==> src/rtl/param_cpu_core.sv <==
`default_nettype none
// ============================================================================
// Module      : param_cpu_core
// Description : Parametrised single-cycle accumulator CPU. Registers A, B,
//               carry flag, PC and an output latch, fetching from an external
//               combinational ROM. Supports free-run and single-step modes,
//               halt on self-jump, illegal-opcode flagging and a retired-
//               instruction counter.
// Revision    : 1.0 - initial release
// ============================================================================
module param_cpu_core #(
    parameter int DATA_W = 4,
    parameter int PC_W   = 4,
    parameter int CNT_W  = 16
) (
    input  logic              clk,
    input  logic              reset,
    input  logic              tick,
    input  logic              run_mode,
    input  logic              step,
    input  logic [DATA_W+3:0] inst,
    input  logic [DATA_W-1:0] io_in,
    output logic [PC_W-1:0]   pc,
    output logic [DATA_W-1:0] io_out,
    output logic [DATA_W-1:0] reg_a,
    output logic [DATA_W-1:0] reg_b,
    output logic              carry,
    output logic              halted,
    output logic              illegal,
    output logic [CNT_W-1:0]  retired
);

    // Execution-control states
    typedef enum logic [1:0] {
        ST_RUN  = 2'd0,
        ST_STEP = 2'd1,
        ST_HALT = 2'd2
    } state_t;

    // Opcode map
    localparam logic [3:0] c_op_add_a  = 4'b0000;
    localparam logic [3:0] c_op_mov_ab = 4'b0001;
    localparam logic [3:0] c_op_in_a   = 4'b0010;
    localparam logic [3:0] c_op_mov_ai = 4'b0011;
    localparam logic [3:0] c_op_mov_ba = 4'b0100;
    localparam logic [3:0] c_op_add_b  = 4'b0101;
    localparam logic [3:0] c_op_in_b   = 4'b0110;
    localparam logic [3:0] c_op_mov_bi = 4'b0111;
    localparam logic [3:0] c_op_out_b  = 4'b1001;
    localparam logic [3:0] c_op_out_i  = 4'b1011;
    localparam logic [3:0] c_op_jnc    = 4'b1110;
    localparam logic [3:0] c_op_jmp    = 4'b1111;

    state_t              r_state;
    state_t              w_state_nxt;
    logic                r_step_pend;
    logic                w_step_pend_nxt;

    logic [PC_W-1:0]     r_pc;
    logic [DATA_W-1:0]   r_a;
    logic [DATA_W-1:0]   r_b;
    logic [DATA_W-1:0]   r_io_out;
    logic                r_carry;
    logic [CNT_W-1:0]    r_retired;

    logic [3:0]          w_opcode;
    logic [DATA_W-1:0]   w_imm;
    logic [PC_W-1:0]     w_jmp_tgt;
    logic [DATA_W:0]     w_sum_a;
    logic [DATA_W:0]     w_sum_b;
    logic                w_exec;
    logic                w_jump_taken;
    logic                w_self_jump;
    logic                w_undef;
    logic [PC_W-1:0]     w_pc_nxt;
    logic [DATA_W-1:0]   w_a_nxt;
    logic [DATA_W-1:0]   w_b_nxt;
    logic [DATA_W-1:0]   w_io_nxt;
    logic                w_c_nxt;

    assign w_opcode = inst[DATA_W+3:DATA_W];
    assign w_imm    = inst[DATA_W-1:0];

    // The immediate is the jump target; adapt it to the PC width
    if (PC_W > DATA_W) begin : g_tgt_ext
        assign w_jmp_tgt = {{(PC_W-DATA_W){1'b0}}, w_imm};
    end else begin : g_tgt_trunc
        assign w_jmp_tgt = w_imm[PC_W-1:0];
    end

    // Adders keep the carry-out in the top bit
    assign w_sum_a = {1'b0, r_a} + {1'b0, w_imm};
    assign w_sum_b = {1'b0, r_b} + {1'b0, w_imm};

    // An instruction executes on a tick while running, or on a tick with a latched step request
    assign w_exec = tick && ((r_state == ST_RUN) || ((r_state == ST_STEP) && r_step_pend));

    // A taken jump onto its own address parks the core
    assign w_self_jump = w_jump_taken && (w_jmp_tgt == r_pc);

    // Instruction decode: next architectural values if the current instruction executes
    always_comb begin
        w_a_nxt      = r_a;
        w_b_nxt      = r_b;
        w_io_nxt     = r_io_out;
        w_c_nxt      = 1'b0;
        w_pc_nxt     = r_pc + PC_W'(1);
        w_jump_taken = 1'b0;
        w_undef      = 1'b0;
        case (w_opcode)
            c_op_add_a:  {w_c_nxt, w_a_nxt} = w_sum_a;
            c_op_add_b:  {w_c_nxt, w_b_nxt} = w_sum_b;
            c_op_mov_ai: w_a_nxt = w_imm;
            c_op_mov_bi: w_b_nxt = w_imm;
            c_op_mov_ab: w_a_nxt = r_b;
            c_op_mov_ba: w_b_nxt = r_a;
            c_op_in_a:   w_a_nxt = io_in;
            c_op_in_b:   w_b_nxt = io_in;
            c_op_out_b:  w_io_nxt = r_b;
            c_op_out_i:  w_io_nxt = w_imm;
            c_op_jmp:    w_jump_taken = 1'b1;
            c_op_jnc:    w_jump_taken = ~r_carry;
            default:     w_undef = 1'b1;
        endcase
        if (w_jump_taken) begin
            w_pc_nxt = w_jmp_tgt;
        end
    end

    // Control state and step-request register
    always_ff @(posedge clk) begin
        if (reset) begin
            r_state     <= run_mode ? ST_RUN : ST_STEP;
            r_step_pend <= 1'b0;
        end else begin
            r_state     <= w_state_nxt;
            r_step_pend <= w_step_pend_nxt;
        end
    end

    // Next control state; halting takes priority over mode changes, the old state governs this tick
    always_comb begin
        w_state_nxt     = r_state;
        w_step_pend_nxt = r_step_pend;
        case (r_state)
            ST_RUN: begin
                w_step_pend_nxt = 1'b0;
                if (w_exec && w_self_jump) begin
                    w_state_nxt = ST_HALT;
                end else if (!run_mode) begin
                    w_state_nxt = ST_STEP;
                end
            end
            ST_STEP: begin
                if (w_exec && w_self_jump) begin
                    w_state_nxt     = ST_HALT;
                    w_step_pend_nxt = 1'b0;
                end else if (run_mode) begin
                    w_state_nxt     = ST_RUN;
                    w_step_pend_nxt = 1'b0;
                end else if (w_exec) begin
                    w_step_pend_nxt = 1'b0;
                end else if (step) begin
                    w_step_pend_nxt = 1'b1;
                end
            end
            ST_HALT: begin
                w_step_pend_nxt = 1'b0;
            end
            default: begin
                w_state_nxt     = ST_RUN;
                w_step_pend_nxt = 1'b0;
            end
        endcase
    end

    // Architectural registers update only on an executing cycle
    always_ff @(posedge clk) begin
        if (reset) begin
            r_pc      <= '0;
            r_a       <= '0;
            r_b       <= '0;
            r_io_out  <= '0;
            r_carry   <= 1'b0;
            r_retired <= '0;
        end else if (w_exec) begin
            r_pc      <= w_pc_nxt;
            r_a       <= w_a_nxt;
            r_b       <= w_b_nxt;
            r_io_out  <= w_io_nxt;
            r_carry   <= w_c_nxt;
            r_retired <= r_retired + CNT_W'(1);
        end
    end

    assign pc      = r_pc;
    assign io_out  = r_io_out;
    assign reg_a   = r_a;
    assign reg_b   = r_b;
    assign carry   = r_carry;
    assign retired = r_retired;
    assign halted  = (r_state == ST_HALT);
    // Flag is tied to the executing cycle itself, so it is naturally 0 on every other cycle
    assign illegal = w_exec && w_undef && !reset;

endmodule
`default_nettype wire

==> config.mk <==
export PLATFORM = asap7
export DESIGN_NAME = param_cpu_core
export DESIGN_NICKNAME = d
export VERILOG_FILES = /design/src/rtl/param_cpu_core.sv
export SDC_FILE = /design/constraint.sdc
export NUM_CORES = 1
export LEC_CHECK = 0
export BUFFER_PORTS_ARGS = -buffer_cell BUFx2_ASAP7_75t_R
export CAP_MARGIN = 20
export CORE_MARGIN = 2.5
export CORE_UTILIZATION = 30
export CORNER = TC
export DETAILED_ROUTE_END_ITERATION = 6
export PLACE_DENSITY = 0.53
export SLEW_MARGIN = 10
export SYNTH_ARGS = -nofsm -noshare
export SYNTH_HDL_FRONTEND = slang
export SYNTH_SLANG_ARGS = --single-unit
==> constraint.sdc <==
# times in ps, capacitances in fF
create_clock -name clk -period 380 [get_ports clk]
set_input_delay 19 -clock clk [delete_from_list [all_inputs] [get_ports clk]]
set_output_delay 19 -clock clk [all_outputs]
set_load 1 [all_outputs]
==> asap7_excerpts/config.mk <==
# Excerpt of asap7/config.mk
# A value set with ?= is a default, which the design's own settings replace.
export DONT_USE_CELLS          = *x1p*_ASAP7* *xp*_ASAP7*
export DONT_USE_CELLS          += SDF* ICG*
export IO_PLACER_H             ?= M4
export IO_PLACER_V             ?= M5
export PLACE_DENSITY ?= 0.60
export MIN_ROUTING_LAYER       ?= M2
export MIN_CLK_ROUTING_LAYER   ?= M4
export MAX_ROUTING_LAYER       ?= M7
==> asap7_excerpts/tech.lef <==
# Excerpt of asap7/lef/asap7_tech_1x_201209.lef
LAYER M1
  TYPE ROUTING ;
  DIRECTION VERTICAL ;
  PITCH 0.036 ;
  WIDTH 0.018 ;
END M1
LAYER M2
  TYPE ROUTING ;
  DIRECTION HORIZONTAL ;
  WIDTH 0.018 ;
  PITCH 0.045 0.036 ;
END M2
LAYER M3
  TYPE ROUTING ;
  DIRECTION VERTICAL ;
  PITCH 0.036 ;
  WIDTH 0.018 ;
END M3
LAYER M4
  TYPE ROUTING ;
  DIRECTION HORIZONTAL ;
  PITCH 0.048 ;
  WIDTH 0.024 ;
END M4
LAYER M5
  TYPE ROUTING ;
  DIRECTION VERTICAL ;
  PITCH 0.048 ;
  WIDTH 0.024 ;
END M5
LAYER M6
  TYPE ROUTING ;
  DIRECTION HORIZONTAL ;
  PITCH 0.064 ;
  WIDTH 0.032 ;
END M6
LAYER M7
  TYPE ROUTING ;
  DIRECTION VERTICAL ;
  PITCH 0.064 ;
  WIDTH 0.032 ;
  TYPE ROUTING ;
  DIRECTION VERTICAL ;
END M7
# Excerpt of asap7/lef/asap7sc7p5t_28_R_1x_220121a.lef
SITE asap7sc7p5t
  CLASS CORE ;
  SIZE 0.054 BY 0.270 ;
END asap7sc7p5t
==> asap7_excerpts/setRC.tcl <==
# Excerpt of asap7/setRC.tcl
# kohm/um and fF/um, for estimates until the routed wires are extracted.
set_layer_rc -layer M2 -resistance 4.62311E-02 -capacitance 1.84542E-01
set_layer_rc -layer M3 -resistance 3.63251E-02 -capacitance 1.53955E-01
set_layer_rc -layer M4 -resistance 2.03083E-02 -capacitance 1.89434E-01
set_layer_rc -layer M5 -resistance 1.93005E-02 -capacitance 1.71593E-01
set_layer_rc -layer M6 -resistance 1.18619E-02 -capacitance 1.76146E-01
set_layer_rc -layer M7 -resistance 1.25311E-02 -capacitance 1.47030E-01
set_wire_rc -signal -resistance 3.23151E-02 -capacitance 1.73323E-01
set_wire_rc -clock -resistance 5.13971E-02 -capacitance 1.44549E-01
==> asap7_excerpts/cells.lib <==
/* An excerpt, not the whole library; the values are those that the flow read. It holds, for a
   selection of cell families, the type with the most total area after synthesis of the first run.
   Some cells of the worst setup path after synthesis of the first run are included. Delay tables
   are given for some arcs of that path, cut to the rows and columns near its slews and loads. Of an
   arc's conditions, only those that set its delay on the path are kept. The other tables are
   samples, cut to their first index points. Units and nominal conditions, the same in each file,
   are given once. Everything else is left out. */
/* asap7/lib/NLDM/asap7sc7p5t_AO_RVT_TT_nldm_211120.lib.gz */
library (asap7sc7p5t_AO_RVT_TT_nldm_211120) {
  delay_model : table_lookup;
  capacitive_load_unit (1,ff);
  leakage_power_unit : "1pW";
  time_unit : "1ps";
  voltage_unit : "1V";
  nom_temperature : 25;
  nom_voltage : 0.7;
  operating_conditions (PVT_0P7V_25C) {
    process : 1;
    temperature : 25;
    voltage : 0.7;
  }
  lu_table_template (delay_template_7x7_x1) {
    variable_1 : input_net_transition;
    variable_2 : total_output_net_capacitance;
  }
  cell (AOI221x1_ASAP7_75t_R) {
    area : 0.20412;
    pin (Y) {
      direction : output;
      function : "(!A1 * !B1 * !C) + (!A1 * !B2 * !C) + (!A2 * !B1 * !C) + (!A2 * !B2 * !C)";
      timing () {
        related_pin : "B1";
        timing_sense : negative_unate;
        timing_type : combinational;
        when : "(A1 * !A2 * B2 * !C)";
        cell_rise (delay_template_7x7_x1) {
          index_1 ("10, 20, 40");
          index_2 ("0.72, 1.44, 2.88");
          values ( \
            "14.4422, 18.7248, 27.1468", \
            "16.8971, 21.2242, 29.6659", \
            "20.335, 25.5913, 34.7657" \
          );
        }
      }
    }
    pin (A1) {
      direction : input;
      capacitance : 0.882277;
      rise_capacitance : 0.86557;
      fall_capacitance : 0.882277;
    }
    pin (A2) {
      direction : input;
      capacitance : 0.835462;
      rise_capacitance : 0.826787;
      fall_capacitance : 0.835462;
    }
    pin (B1) {
      direction : input;
      capacitance : 0.88196;
      rise_capacitance : 0.869518;
      fall_capacitance : 0.88196;
    }
    pin (B2) {
      direction : input;
      capacitance : 0.841105;
      rise_capacitance : 0.8349;
      fall_capacitance : 0.841105;
    }
    pin (C) {
      direction : input;
      capacitance : 0.869254;
      rise_capacitance : 0.869254;
      fall_capacitance : 0.868518;
    }
  }
}
/* asap7/lib/NLDM/asap7sc7p5t_INVBUF_RVT_TT_nldm_220122.lib.gz */
library (asap7sc7p5t_INVBUF_RVT_TT_nldm_211120) {
  lu_table_template (delay_template_7x7_x1) {
    variable_1 : input_net_transition;
    variable_2 : total_output_net_capacitance;
  }
  cell (INVx1_ASAP7_75t_R) {
    area : 0.04374;
    leakage_power () {
      value : 51.1588;
    }
    pin (Y) {
      direction : output;
      function : "!A";
      timing () {
        related_pin : "A";
        timing_sense : negative_unate;
        timing_type : combinational;
        cell_fall (delay_template_7x7_x1) {
          index_1 ("20, 40, 80, 160");
          index_2 ("0.72, 1.44, 2.88");
          values ( \
            "10.1061, 13.3743, 18.4017", \
            "13.269, 17.8226, 24.5832", \
            "17.3575, 23.7179, 33.1966", \
            "22.5185, 31.2389, 44.3655" \
          );
        }
      }
    }
    pin (A) {
      direction : input;
      capacitance : 0.619928;
      rise_capacitance : 0.619928;
      fall_capacitance : 0.619647;
    }
  }
}
/* asap7/lib/NLDM/asap7sc7p5t_SEQ_RVT_TT_nldm_220123.lib */
library (asap7sc7p5t_SEQ_RVT_TT_nldm_220123) {
  lu_table_template (delay_template_7x7) {
    variable_1 : input_net_transition;
    variable_2 : total_output_net_capacitance;
  }
  power_lut_template (passive_power_template_7x1) {
    variable_1 : input_transition_time;
  }
  cell (DFFHQNx1_ASAP7_75t_R) {
    area : 0.2916;
    leakage_power () {
      value : 229.737;
    }
    pin (QN) {
      direction : output;
      function : "IQN";
      timing () {
        related_pin : "CLK";
        timing_sense : non_unate;
        timing_type : rising_edge;
        cell_rise (delay_template_7x7) {
          index_1 ("5, 10");
          index_2 ("2.88, 5.76");
          values ( \
            "59.6949, 73.0025", \
            "61.4278, 74.7336" \
          );
        }
      }
    }
    pin (CLK) {
      direction : input;
      capacitance : 0.474736;
      rise_capacitance : 0.474467;
      fall_capacitance : 0.474736;
      internal_power () {
        when : "(!D * !QN)";
        fall_power (passive_power_template_7x1) {
          index_1 ("5, 10");
          values ( \
            "0.573837, 0.570405" \
          );
        }
      }
    }
    pin (D) {
      direction : input;
      capacitance : 0.558822;
      rise_capacitance : 0.558822;
      fall_capacitance : 0.555706;
    }
    ff (IQN,IQNN) {
      clocked_on : "CLK";
      next_state : "!D";
    }
  }
}
/* asap7/lib/NLDM/asap7sc7p5t_SIMPLE_RVT_TT_nldm_211120.lib.gz */
library (asap7sc7p5t_SIMPLE_RVT_TT_nldm_211120) {
  lu_table_template (delay_template_7x7_x1) {
    variable_1 : input_net_transition;
    variable_2 : total_output_net_capacitance;
  }
  power_lut_template (power_template_7x7_x1) {
    variable_1 : input_transition_time;
    variable_2 : total_output_net_capacitance;
  }
  cell (AND2x2_ASAP7_75t_R) {
    area : 0.08748;
    pin (Y) {
      direction : output;
      function : "(A * B)";
      timing () {
        related_pin : "A";
        timing_sense : positive_unate;
        timing_type : combinational;
        cell_fall (delay_template_7x7_x1) {
          index_1 ("20, 40, 80");
          index_2 ("1.44, 2.88");
          values ( \
            "25.4196, 28.5315", \
            "32.0602, 35.2617", \
            "42.0096, 45.4473" \
          );
        }
      }
    }
    pin (A) {
      direction : input;
      capacitance : 0.483326;
      rise_capacitance : 0.483326;
      fall_capacitance : 0.470103;
    }
    pin (B) {
      direction : input;
      capacitance : 0.526322;
      rise_capacitance : 0.526025;
      fall_capacitance : 0.526322;
    }
  }
  cell (FAx1_ASAP7_75t_R) {
    area : 0.20412;
    pin (CON) {
      direction : output;
      function : "(!A * !B) + (!A * !CI) + (!B * !CI)";
      timing () {
        related_pin : "CI";
        timing_sense : negative_unate;
        timing_type : combinational;
        when : "(!A * B)";
        cell_rise (delay_template_7x7_x1) {
          index_1 ("10, 20");
          index_2 ("0.72, 1.44, 2.88, 5.76");
          values ( \
            "20.0723, 25.8776, 37.3081, 60.1437", \
            "23.0903, 28.9828, 40.3977, 63.193" \
          );
        }
      }
    }
    pin (SN) {
      direction : output;
      function : "(A * B * !CI) + (A * !B * CI) + (!A * B * CI) + (!A * !B * !CI)";
    }
    pin (A) {
      direction : input;
      capacitance : 1.82696;
      rise_capacitance : 1.82329;
      fall_capacitance : 1.82696;
    }
    pin (B) {
      direction : input;
      capacitance : 1.99671;
      rise_capacitance : 1.99586;
      fall_capacitance : 1.99671;
    }
    pin (CI) {
      direction : input;
      capacitance : 1.49446;
      rise_capacitance : 1.4923;
      fall_capacitance : 1.49446;
    }
  }
  cell (NAND2x1_ASAP7_75t_R) {
    area : 0.08748;
    leakage_power () {
      value : 91.2355;
    }
    pin (Y) {
      direction : output;
      function : "(!A) + (!B)";
      internal_power () {
        related_pin : "B";
        rise_power (power_template_7x7_x1) {
          index_1 ("5, 10");
          index_2 ("0.72, 1.44");
          values ( \
            "0.193895, 0.201608", \
            "0.186267, 0.19231" \
          );
        }
      }
    }
    pin (A) {
      direction : input;
      capacitance : 0.990183;
      rise_capacitance : 0.990183;
      fall_capacitance : 0.953971;
    }
    pin (B) {
      direction : input;
      capacitance : 0.990331;
      rise_capacitance : 0.988843;
      fall_capacitance : 0.990331;
    }
  }
  cell (XNOR2x2_ASAP7_75t_R) {
    area : 0.16038;
    pin (Y) {
      direction : output;
      function : "(A * B) + (!A * !B)";
      timing () {
        related_pin : "B";
        timing_sense : positive_unate;
        timing_type : combinational;
        when : "A";
        cell_rise (delay_template_7x7_x1) {
          index_1 ("40, 80");
          index_2 ("1.44, 2.88, 5.76");
          values ( \
            "33.0188, 36.8211, 43.2759", \
            "41.1439, 45.0216, 51.5942" \
          );
        }
      }
    }
    pin (A) {
      direction : input;
      capacitance : 0.972655;
      rise_capacitance : 0.968393;
      fall_capacitance : 0.972655;
    }
    pin (B) {
      direction : input;
      capacitance : 0.940348;
      rise_capacitance : 0.940348;
      fall_capacitance : 0.83577;
    }
  }
}
The excerpt's cells in the synthesized netlist of the first run
{"cell": "DFFHQNx1", "n": 36, "area_um2": 10.498}
{"cell": "NAND2x1", "n": 29, "area_um2": 2.537}
{"cell": "INVx1", "n": 47, "area_um2": 2.056}
{"cell": "XNOR2x2", "n": 10, "area_um2": 1.604}
{"cell": "AND2x2", "n": 11, "area_um2": 0.962}
{"cell": "FAx1", "n": 4, "area_um2": 0.816}
{"cell": "AOI221x1", "n": 1, "area_um2": 0.204}
{"cell": "other types (27)", "n": 155, "area_um2": 15.776}
{"cell": "all cells", "n": 293, "area_um2": 34.453}

Cell delays on the worst setup path before layout of the first run
OpenSTA, ideal clock, no wires.
{"block": "synth_launch", "path_type": "register to register", "launch_clk_at_ps": 0.0}
{"cell": "DFFHQNx1", "arc": "CLK -> QN", "edges": "rise -> rise", "in_slew_ps": 0.0, "load_cap_fF": 3.59, "cell_delay_ps": 61.2, "out_arrival_ps": 61.2}
{"cell": "INVx1", "arc": "A -> Y", "edges": "rise -> fall", "in_slew_ps": 42.9, "load_cap_fF": 2.06, "cell_delay_ps": 21.3, "out_arrival_ps": 82.5}
{"cell": "AND2x2", "arc": "A -> Y", "edges": "fall -> fall", "in_slew_ps": 23.7, "load_cap_fF": 1.49, "cell_delay_ps": 26.8, "out_arrival_ps": 109.2}
{"cell": "FAx1", "arc": "CI -> CON", "edges": "fall -> rise", "in_slew_ps": 10.4, "load_cap_fF": 0.62, "cell_delay_ps": 19.4, "out_arrival_ps": 128.6}
{"cell": "INVx1", "arc": "A -> Y", "edges": "rise -> fall", "in_slew_ps": 35.3, "load_cap_fF": 1.49, "cell_delay_ps": 17.0, "out_arrival_ps": 145.6}
{"cell": "FAx1", "arc": "CI -> CON", "edges": "fall -> rise", "in_slew_ps": 18.6, "load_cap_fF": 1.90, "cell_delay_ps": 32.2, "out_arrival_ps": 177.8}
{"cell": "XNOR2x2", "arc": "B -> Y", "edges": "rise -> rise", "in_slew_ps": 54.0, "load_cap_fF": 0.94, "cell_delay_ps": 34.5, "out_arrival_ps": 212.4}
{"cell": "XNOR2x2", "arc": "B -> Y", "edges": "rise -> fall", "in_slew_ps": 11.5, "load_cap_fF": 0.57, "cell_delay_ps": 33.8, "out_arrival_ps": 246.2}
{"cell": "AO21x1", "arc": "B -> Y", "edges": "fall -> fall", "in_slew_ps": 9.1, "load_cap_fF": 0.88, "cell_delay_ps": 22.5, "out_arrival_ps": 268.7}
{"cell": "AOI221x1", "arc": "B1 -> Y", "edges": "fall -> rise", "in_slew_ps": 11.2, "load_cap_fF": 0.56, "cell_delay_ps": 13.8, "out_arrival_ps": 282.5}
{"block": "synth_path_end", "arrival_time_ps": 282.5, "required_time_ps": 359.6, "slack_ps": 77.1}

==> reports/qor.yml, run 1 <==
setup_path:
  reg2reg_depth: 9
  r2r_start: "reg_b[0]$_SDFFE_PP0P_"
  crit_path_max_fanout: 17
  path_cells: "NAND2x1, AOI21x1, AND5x1, BUFx2"
  critPathKind: "flip-flop to output port"
  startpoint_type: "flip-flop"
  crit_path_max_incr_delay_ps: 70
  path_buf_inv: 1
  critical-path-top-delay-family: "simple AND/OR/NAND/NOR gates"
  reg2reg_to: "reg_b[3]$_SDFFE_PP0P_"
  r2r_slack_ps: 67
  crit_slowest_cell: "AOI21x1"
  worstPathArrival_ps: 300
  startpoint: "r_state[1]$_SDFFCE_PP0P_"
  crit_path_end_kind: "output port"
  cp.required_ps: 361
global_route:
  grt_pass1_vias: 2510
  grt.m3_usage_pct: 7.222
  grt.busiest_layer: "M2"
  m2_usage_pct: 9.725
  use_m4_pct: 2.403
  gr-usage-all-layers_pct: 4.153
  gr-total-overflow: 0
  grt_pass1_wl_mm: 1.331
  grt_start_max_net_pins: 22
route:
  routed-via-count: 2711
  drc_errors: 0
  routedWlPerCell_um: 2.024
  drtIter0Drc: 88
  detail-route-antenna-nets: 0
  vias_per_cell: 6.486
  first_pass_iters: 3
  drt_wl_total_um: 846
yosys:
  syn_area_sq_um: 34.45
  synth.most_common_cell: "INVx1"
  syn_inst: 293
  synthTopCellsByCount: "INVx1 (47), DFFHQNx1 (36), NAND2x1 (29), AND3x1 (18), AO21x1 (18)"
  synth_ff_type: "DFFHQNx1"
  synthTopCellsByArea: "DFFHQNx1 (30%), NAND2x1 (7.4%), INVx1 (6.0%)"
  synth_top_cell_area_share_pct: 30.47
  ys_types: 34
  seq_area_frac_synth_pct: 30.47
  synth_nets: 314
  ys_seq_elements: 36
  async_flop_share_pct: 0
  synth_area_per_cell_sq_um: 0.1176
  yosys_warnings: 1
  yosysTopAreaCell: "DFFHQNx1"
floorplanning:
  die_h_um: 15.72
  die-area_sq_um: 247.0
  coreArea_sq_um: 109.1
  start_util_pct: 31.57
  rows: 38
  die_w_um: 15.72
  pin_count: 52
final_layout:
  final_nets: 362
  area_growth_pct: 18.07
  antenna_cells: 0
  final_area_sq_um: 40.68
  final_layout_size_suffix_gt1_share_pct: 35.96
clock_tree:
  cts_max_level: 2
  clockBufferDepth: 2
  cts_tree: "built"
  cts-root-buf: "BUFx4"
  postCtsSetupBuffers: 0
  clk_pin_slew_worst_paths_ps: 22
  cts-buffers-inserted: 5
  clock-sinks: 36
  clkLatencyLatePin_ps: 56
timing:
  rsz0062_at_grt: "false"
  setup_viol: 0
  relSlewSlack_pct: 57.46
  hold_viol: 0
  maxSlewViolCount: 0
  period_share_pct: 83.95
  post-route-min-period_ps: 319.0
  tightest_slew_ps: 136.1
  fin_worst_skew_ps: 3.661
  fmax_ghz: 3.135
  tns_ps: 0
run_status:
  status: "completed"
min_path:
  hp-class: "input pin to flip-flop"
  hold_depth: 4
  holdPathEnd: "r_step_pend$_SDFFE_PP0P_"
  hp-start: "run_mode"
place:
  io_buffer_count: 51
  postPlaceCellArea_sq_um: 39.44
  gp_congestion: 0.5104
  hpwl_um: 657.9
power_and_ir_drop:
  ir_worst_vdd_mv: 2.100
  p_per_area_nw_per_um2: 6298
  p_leak_nw: 35.83
flow_run:
  cap_viol_max_count: 0
[power by group]
group / internal [mW] / switching, mW / leakage [nW]
Combinational: 0.0222 / 0.0249 / 26.6
Clock: 0.0475 / 0.0426 / 1.34
Sequential: 0.115 / 0.00373 / 7.94
Total: 0.185 / 0.0712 / 35.8
[worst max path at each step]
stage	to	slack (ps)	cells past startpoint
2_1_floorplan	reg_b[3]$_SDFFE_PP0P_	77	9
3_3_place_gp	reg_b[3]$_SDFFE_PP0P_	75	9
3_5_place_dp	reg_b[3]$_SDFFE_PP0P_	71	9
4_1_cts	illegal	58	4
5_1_grt	illegal	49	4
6_report	illegal	61	4
[per-layer routing]
metal  vias to the layer above  routed length (um)
M1                        1093                   -
M2                        1454                 359
M3                         135                 361
M4                          29                  97
M5                           0                  27
M6                           0                   0
M7                           -                   0
[layout by cell type, fill, tap and decap left out, types with 2 or more instances in the layout]
| cell type | synthesis | routed |
|---|---|---|
| FAx1 | 4 | 4 |
| AO32x1 | 5 | 5 |
| BUFx2 | 13 | 54 |
| AOI21x1 | 9 | 9 |
| INVx1 | 47 | 47 |
| AO21x1 | 18 | 18 |
| OR3x1 | 16 | 16 |
| AND2x2 | 11 | 11 |
| OAI21x1 | 8 | 8 |
| XNOR2x2 | 10 | 10 |
| MAJx2 | 2 | 2 |
| AO211x2 | 2 | 2 |
| OA21x2 | 13 | 13 |
| NOR2x1 | 8 | 8 |
| NAND2x1 | 29 | 29 |
| AOI211x1 | 2 | 2 |
| OA22x2 | 2 | 2 |
| BUFx4 | 0 | 5 |
| OA211x2 | 14 | 14 |
| BUFx10 | 0 | 2 |
| OR4x1 | 10 | 10 |
| DFFHQNx1 | 36 | 36 |
| OR5x1 | 2 | 2 |
| AND3x1 | 18 | 18 |
| AND4x1 | 2 | 2 |
| OR2x2 | 2 | 2 |
[registers in the layout (all words and copies together) (netlist names)]
| register | flops |
|---|---|
| reg_a | 4 |
| pc | 4 |
| r_step_pend | 1 |
| carry | 1 |
| reg_b | 4 |
| io_out | 4 |
| retired | 16 |
| r_state | 2 |
[kinds of logic after synthesis]
kind of cell | share of synthesized area [%]
AOI/OAI and AO/OA | 26.07
xor gates and xnor gates | 4.655
adders and majority gates | 3.132
buffers and inverters | 9.141
DFF | 30.47
and+or+nand+nor | 26.53
[cell type report]
class,instances,area [sq um]
Clock buffer,7,0.9185
Clock inverter,1,0.1021
Fill cell,571,68.47
Inverter,48,2.114
Multi-Input combinational cell,195,20.81
Sequential cell,36,10.50
Tap cell,76,2.216
Timing Repair Buffer,55,4.024
[per-stage QoR]
step	hold WS (ps)	utilization, %	std cells	total power [mW]	setup WS (ps)
after global placement	35.43	36.13	407	0.1708	75.41
after CTS	1.741	37.27	418	0.2580	57.92
after floorplan	16.41	-	293	0.1602	77.14
after global routing	2.387	37.27	418	0.2640	48.91
final	3.198	37.27	418	0.2562	61.01
after detailed placement	35.42	36.13	407	0.1708	70.77
[tightest hold or removal path: stages]
cell and delay [ps]:
BUFx2 13, BUFx2 16, OR5x1 19, INVx1 7
[timing repair]
| action | CTS | global route |
|---|---|---|
| hold endpoints to repair | 8 | 0 |
| gates resized for setup | 0 | 0 |
| endpoints found under the setup margin | 0 | 0 |
| hold buffers | 3 | 0 |
Note: power is estimated with default switching activity, not from simulation.
==> inputs of run 2 (changes only) <==
==> constraint.sdc (replaced) <==
# times in ps, capacitances in fF
create_clock -name clk -period 320 [get_ports clk]
set_input_delay 16 -clock clk [delete_from_list [all_inputs] [get_ports clk]]
set_output_delay 16 -clock clk [all_outputs]
set_load 1 [all_outputs]
==> run 2 against run 1 <==
  * Sequential share of layout area fell by 0.32 points
  * Power grew 19%
  * Clock skew fell by 0.72 ps
  * Non-clock buffer count rose by 6
  * Via count rose by 1.2%
  * Critical endpoint is now reg_a[3]$_SDFFE_PP0P_
  * Largest cell class unchanged
  * Largest power group unchanged
==> reports/qor.yml, run 2 (synthesis gave the netlist of run 1 again) <==
floorplanning:
  die_w_um: 15.72  # unchanged
  coreArea_sq_um: 109.1  # unchanged
  die_h_um: 15.72  # unchanged
  rows: 38  # unchanged
  pin_count: 52  # unchanged
  start_util_pct: 31.57  # unchanged
  die-area_sq_um: 247.0  # unchanged
route:
  routedWlPerCell_um: 2.031  # was 2.024 um
  routed-via-count: 2743  # was 2711
  drtIter0Drc: 33  # was 88
  vias_per_cell: 6.469  # was 6.486
  drt_wl_total_um: 861  # was 846 um
  first_pass_iters: 3  # unchanged
  detail-route-antenna-nets: 0  # unchanged
  drc_errors: 0  # unchanged
clock_tree:
  cts-root-buf: "BUFx4"  # unchanged
  cts_tree: "built"  # unchanged
  clk_pin_slew_worst_paths_ps: 24  # was 22 ps
  cts-buffers-inserted: 5  # unchanged
  clkLatencyLatePin_ps: 57  # was 56 ps
  clock-sinks: 36  # unchanged
  cts_max_level: 2  # unchanged
  clockBufferDepth: 2  # unchanged
place:
  hpwl_um: 666.4  # was 657.9 um
  placedCellCount: 410  # was 407
  io_buffer_count: 51  # unchanged
  place_ws_ps: 21.30  # was 70.77 ps
  postPlaceCellArea_sq_um: 39.70  # was 39.44 sq um
  gp_congestion: 0.5272  # was 0.5104
timing:
  maxSlewViolCount: 0  # unchanged
  hold_viol: 0  # unchanged
  fin_worst_skew_ps: 2.942  # was 3.661 ps
  period_share_pct: 93.87
  fmax_ghz: 3.329
  tightest_slew_ps: 83.96  # was 136.1 ps
  tns_ps: 0  # unchanged
  fin_ws_ps: 19.61  # was 61.01 ps
  post-route-min-period_ps: 300.4
  setup_viol: 0  # unchanged
  rsz0062_at_grt: "false"  # unchanged
  relSlewSlack_pct: 73.76  # was 57.46%
min_path:
  hp-class: "input pin to flip-flop"  # unchanged
power_and_ir_drop:
  p_per_area_nw_per_um2: 7419  # was 6298 nW/um^2
  ir_worst_vdd_mv: 2.486  # was 2.100 mV
  internal_power_mw: 0.2208  # was 0.1849 mW
  p_leak_nw: 36.58  # was 35.83 nW
  power_switching_mw: 0.08470  # was 0.07122 mW
  comb_power_share_pct: 18.9  # was 18.4%
  switching_share_pct: 27.72  # was 27.80%
  power_frac_clock_pct: 34.9  # was 35.2%
  pwr-share-seq_pct: 46.2  # was 46.5%
final_layout:
  final_area_sq_um: 41.19  # was 40.68 sq um
  final_cells: 424  # was 418
  largest_reg_flops: 16  # unchanged
  final_layout_size_suffix_gt1_share_pct: 37.07  # was 35.96%
  area_growth_pct: 19.55  # was 18.07%
  nFillCells: 597  # was 571
  antenna_cells: 0  # unchanged
  layout_common_cells: "BUFx2 (55), INVx1 (47), DFFHQNx1 (36)"  # was BUFx2 (54), INVx1 (47), DFFHQNx1 (36)
  final_nets: 368  # was 362
  final_common_cell: "BUFx2"  # unchanged
setup_path:
  r2r_slack_ps: 20  # was 67 ps
  crit_path_max_fanout: 3  # was 17
  crit_path_end_kind: "flip-flop"  # was output port
  critPathKind: "flip-flop to flip-flop"  # was flip-flop to output port
  cp.required_ps: 375  # was 361 ps
  path_cells: "INVx1, AND2x2, FAx1, FAx1, XNOR2x2, XNOR2x2, AO32x1, OA211x2"  # was NAND2x1, AOI21x1, AND5x1, BUFx2
  critical-path-top-delay-family: "XOR/XNOR gates"  # was simple AND/OR/NAND/NOR gates
  crit_path_max_incr_delay_ps: 60  # was 70 ps
  path_buf_inv: 1  # unchanged
  startpoint_type: "flip-flop"  # unchanged
  worstPathArrival_ps: 355  # was 300 ps
  crit_slowest_cell: "DFFHQNx1"  # was AOI21x1
global_route:
  grt_start_max_net_pins: 22  # unchanged
  grt_pass1_wl_mm: 1.351  # was 1.331 mm
  gr-total-overflow: 0  # unchanged
  grt_pass1_vias: 2563  # was 2510
  gr-usage-all-layers_pct: 4.259  # was 4.153%
flow_run:
  cap_viol_max_count: 0  # unchanged
run_status:
  status: "completed"  # unchanged
## run 2: cell types whose count changed in the layout (fill, tap and decap cells not counted), sizes merged
| cell | before | now |
|---|---|---|
| BUF | 62 | 68 |
## run 2: final cells by class
class | count | area, sq um | share of cell area [%]
Clock inverter | 1 | 0.1021 | 0.2478
Tap cell | 76 | 2.216 | 5.381
Clock buffer | 7 | 0.9185 | 2.230
Inverter | 48 | 2.114 | 5.133
Multi-Input combinational cell | 195 | 20.81 | 50.51
Sequential cell | 36 | 10.50 | 25.49
Timing Repair Buffer | 61 | 4.534 | 11.01
## run 2: final timing paths
kind / start / end / cells after the start
worst min register to register: retired[13]$_SDFFE_PP0P_ / retired[13]$_SDFFE_PP0P_ / 1
worst min-delay path: tick / r_step_pend$_SDFFE_PP0P_ / 4
worst max register to register: reg_a[0]$_SDFFE_PP0P_ / reg_a[3]$_SDFFE_PP0P_ / 8
worst max-delay path: reg_a[0]$_SDFFE_PP0P_ / reg_a[3]$_SDFFE_PP0P_ / 8
## run 2: per-stage QoR
step | util [%] | total power [mW] | hold slack [ps]
floorplan | - | 0.1902 | 13.41
global placement | 36.37 | 0.2035 | 32.51
detailed placement | 36.37 | 0.2034 | 32.72
CTS | 37.74 | 0.3085 | 3.137
global route | 37.74 | 0.3158 | 2.777
finish | 37.74 | 0.3056 | 3.591
## run 2: metal layers
layer | global-route usage, % | routed length [um] | part of all wire (%) | vias up
M1 | - | - | - | 1105
M2 | 9.748 | 346 | 40 | 1481
M3 | 7.403 | 380 | 44 | 129
M4 | 2.594 | 106 | 12 | 28
M5 | 1.166 | 28 | 3.3 | 0
M6 | 0 | 0 | 0 | 0
M7 | 0 | 0 | 0 | -
## run 2: timing repair
action                                  CTS  global route
setup buffers                             2             0
hold buffers                              4             0
gates resized for setup                   0             0
endpoints found under the setup margin    1             0
hold endpoints to repair                  9             0
## run 2: power groups by stage
stage	Combinational [mW]	Clock, mW	Sequential, mW
after floorplan	0.0443	0	0.146
after global placement	0.0565	0	0.147
after detailed placement	0.0564	0	0.147
after CTS	0.0581	0.109	0.141
after global routing	0.0611	0.113	0.142
final	0.0576	0.107	0.141
## run 2: tightest hold or removal path, delay by kind of cell
family	cells	cell delay, ps
and+or+nand+nor	1	19
buffers and inverters	2	21
AOI/OAI and AO/OA	1	19
==> inputs of run 3 (changes only) <==
--- a/config.mk
+++ b/config.mk
@@ -11,7 +11,9 @@
 export CORE_UTILIZATION = 30
 export CORNER = TC
 export DETAILED_ROUTE_END_ITERATION = 6
+export GPL_TIMING_DRIVEN = 0
 export PLACE_DENSITY = 0.53
+export REMOVE_ABC_BUFFERS = 1
 export SLEW_MARGIN = 10
 export SYNTH_ARGS = -nofsm -noshare
 export SYNTH_HDL_FRONTEND = slang
==> constraint.sdc (replaced) <==
# times in ps, capacitances in fF
create_clock -name clk -period 300 [get_ports clk]
set_input_delay 15 -clock clk [delete_from_list [all_inputs] [get_ports clk]]
set_output_delay 15 -clock clk [all_outputs]
set_load 1 [all_outputs]
==> run 3 against run 2 <==
  * The flow now finishes with violations (negative setup slack)
  * Worst setup slack worse by 23 ps
  * Critical path type unchanged
  * Clock power is 16% lower
  * Largest cell class unchanged
  * Die area stayed put
  * Power is 1.4% lower
  * Utilization is 0.15 points lower
  * Non-clock buffer count is 1 higher
  * Cell count is 0.24% higher
  * Highest routed layer unchanged
  * Via count is 2.0% lower
  * Clock skew is 0.26 ps higher
  * Fmax is 1.0% lower
  * Sequential cell count stayed put
==> reports/qor.yml, run 3 (synthesis gave the netlist of run 1 again) <==
route:
  drtIter0Drc: 43  # was 33
  detail-route-antenna-nets: 0  # unchanged
  routed-via-count: 2688  # was 2743
  drc_errors: 0  # unchanged
  first_pass_iters: 3  # unchanged
  routedWlPerCell_um: 1.962  # was 2.031 um
  vias_per_cell: 6.325  # was 6.469
  drt_wl_total_um: 834  # was 861 um
setup_path:
  cp.required_ps: 351  # was 375 ps
  startpoint_type: "flip-flop"  # unchanged
  crit_path_max_incr_delay_ps: 59  # was 60 ps
  critPathKind: "flip-flop to flip-flop"  # unchanged
  path_cells: "INVx1, AND2x2, FAx1, FAx1, XNOR2x2, XNOR2x2, AO32x1, OA211x2"  # unchanged
  crit_path_max_fanout: 3  # unchanged
  crit_slowest_cell: "DFFHQNx1"  # unchanged
  worstPathArrival_ps: 354  # was 355 ps
  crit_path_end_kind: "flip-flop"  # unchanged
clock_tree:
  clk_pin_slew_worst_paths_ps: 23  # was 24 ps
  clkLatencyLatePin_ps: 56  # was 57 ps
  cts-root-buf: "BUFx4"  # unchanged
  clock-sinks: 36  # unchanged
  cts-buffers-inserted: 5  # unchanged
  cts_tree: "built"  # unchanged
  clockBufferDepth: 2  # unchanged
  cts_max_level: 2  # unchanged
final_layout:
  area_growth_pct: 19.08  # was 19.55%
  final_layout_size_suffix_gt1_share_pct: 37.54  # was 37.07%
  antenna_cells: 0  # unchanged
  final_nets: 369  # was 368
  largest_reg_flops: 16  # unchanged
  final_area_sq_um: 41.03  # was 41.19 sq um
  final_common_cell: "BUFx2"  # unchanged
  layout_common_cells: "BUFx2 (57), INVx1 (46), DFFHQNx1 (36)"  # was BUFx2 (55), INVx1 (47), DFFHQNx1 (36)
run_status:
  violations: "negative setup slack"
  status: "complete, but fails checks"  # was completed
timing:
  maxSlewViolCount: 0  # unchanged
  fin_worst_skew_ps: 3.198  # was 2.942 ps
  tns_ps: -3.445  # was 0 ps
  post-route-min-period_ps: 303.4  # was 300.4 ps
  fin_ws_ps: -3.445  # was 19.61 ps
  tightest_slew_ps: 199.0  # was 83.96 ps
  fmax_ghz: 3.295  # was 3.329 GHz
  hold_viol: 0  # unchanged
  relSlewSlack_pct: 37.81  # was 73.76%
  setup_viol: 1  # was 0
  rsz0062_at_grt: "true"  # was false
  period_share_pct: 101.1  # was 93.87%
global_route:
  grt_pass1_wl_mm: 1.292  # was 1.351 mm
  grt.m3_usage_pct: 7.138  # was 7.403%
  m2_usage_pct: 9.339  # was 9.748%
  gr-usage-all-layers_pct: 4.083  # was 4.259%
  grt.busiest_layer: "M2"  # unchanged
  grt_start_max_net_pins: 29  # was 22
  use_m4_pct: 2.673  # was 2.594%
  gr-total-overflow: 0  # unchanged
  grt_pass1_vias: 2458  # was 2563
place:
  postPlaceCellArea_sq_um: 39.35  # was 39.70 sq um
  io_buffer_count: 51  # unchanged
  place_ws_ps: -16.30  # was 21.30 ps
  gp_congestion: 0.5198  # was 0.5272
  hpwl_um: 639.2  # was 666.4 um
power_and_ir_drop:
  pwr-share-seq_pct: 50.1  # was 46.2%
  switching_share_pct: 28.91  # was 27.72%
  p_per_area_nw_per_um2: 7345  # was 7419 nW/um^2
  internal_power_mw: 0.2142  # was 0.2208 mW
  power_frac_clock_pct: 29.7  # was 34.9%
  ir_worst_vdd_mv: 2.368  # was 2.486 mV
  comb_power_share_pct: 20.3  # was 18.9%
  p_leak_nw: 36.59  # was 36.58 nW
  power_switching_mw: 0.08713  # was 0.08470 mW
floorplanning:
  die_h_um: 15.72  # unchanged
  rows: 38  # unchanged
  start_util_pct: 31.57  # unchanged
  die-area_sq_um: 247.0  # unchanged
  coreArea_sq_um: 109.1  # unchanged
  die_w_um: 15.72  # unchanged
  pin_count: 52  # unchanged
min_path:
  hp-class: "input pin to flip-flop"  # unchanged
flow_run:
  cap_viol_max_count: 0  # unchanged
-- run 3: cell type report --
type / count / area, sq um
clock buffers: 7 / 0.6561
clock inverters: 1 / 0.1021
fillers: 581 / 68.12
inverters: 48 / 2.129
multi-input cells: 195 / 20.81
flip-flops and latches: 36 / 10.50
well taps: 76 / 2.216
repair buffers: 62 / 4.622
-- run 3: what timing repair did --
item	4_1_cts	5_1_grt
pin swaps	4	2
setup buffers	4	3
resized for setup	0	1
endpoints found under the setup margin	3	2
hold buffers	4	0
hold endpoints to repair	8	0
gates cloned	0	0
-- run 3: final timing paths --
check / from / to / slack (ps) / depth (start not counted)
max: reg_a[0]$_SDFFE_PP0P_ / reg_a[3]$_SDFFE_PP0P_ / -3 / 8
min reg2reg: retired[13]$_SDFFE_PP0P_ / retired[13]$_SDFFE_PP0P_ / 56 / 1
min: tick / r_step_pend$_SDFFE_PP0P_ / 3 / 4
max reg2reg: reg_a[0]$_SDFFE_PP0P_ / reg_a[3]$_SDFFE_PP0P_ / -3 / 8
-- run 3: routing by layer --
metal  vias to the layer above  part of all wire [%]  wire length, um
M2                        1410                    40              335
M5                           0                   2.6               22
M3                         148                    44              364
M7                           -                     0                0
M1                        1107                     -                -
M6                           0                     0                0
M4                          23                    13              112
-- run 3: per-stage QoR --
step,cells,power (mW),utilization (%),hold slack (ps)
after floorplan,279,0.1965,-,9.709
after global placement,406,0.2159,36.05,31.56
after detailed placement,406,0.2160,36.05,32.20
after CTS,422,0.3039,37.34,1.811
after global routing,425,0.3125,37.59,2.246
final,425,0.3014,37.59,2.751
-- run 3: worst max-delay path, delay by kind of cell (launching register included) --
family	cells	cell delay, ps
AOI/OAI and AO/OA	2	60
xor gates and xnor gates	2	69
adders and majority gates	2	68
buffers and inverters	1	16
DFF	1	59
and+or+nand+nor	1	26
-- run 3: power by group through the flow --
stage          combinational, mW  clock [mW]  sequential (mW)
3_3_place_gp              0.0588           0            0.157
5_1_grt                   0.0649      0.0964            0.151
6_report                  0.0611      0.0894            0.151
2_1_floorplan             0.0403           0            0.156
3_5_place_dp              0.0590           0            0.157
4_1_cts                   0.0610      0.0920            0.151
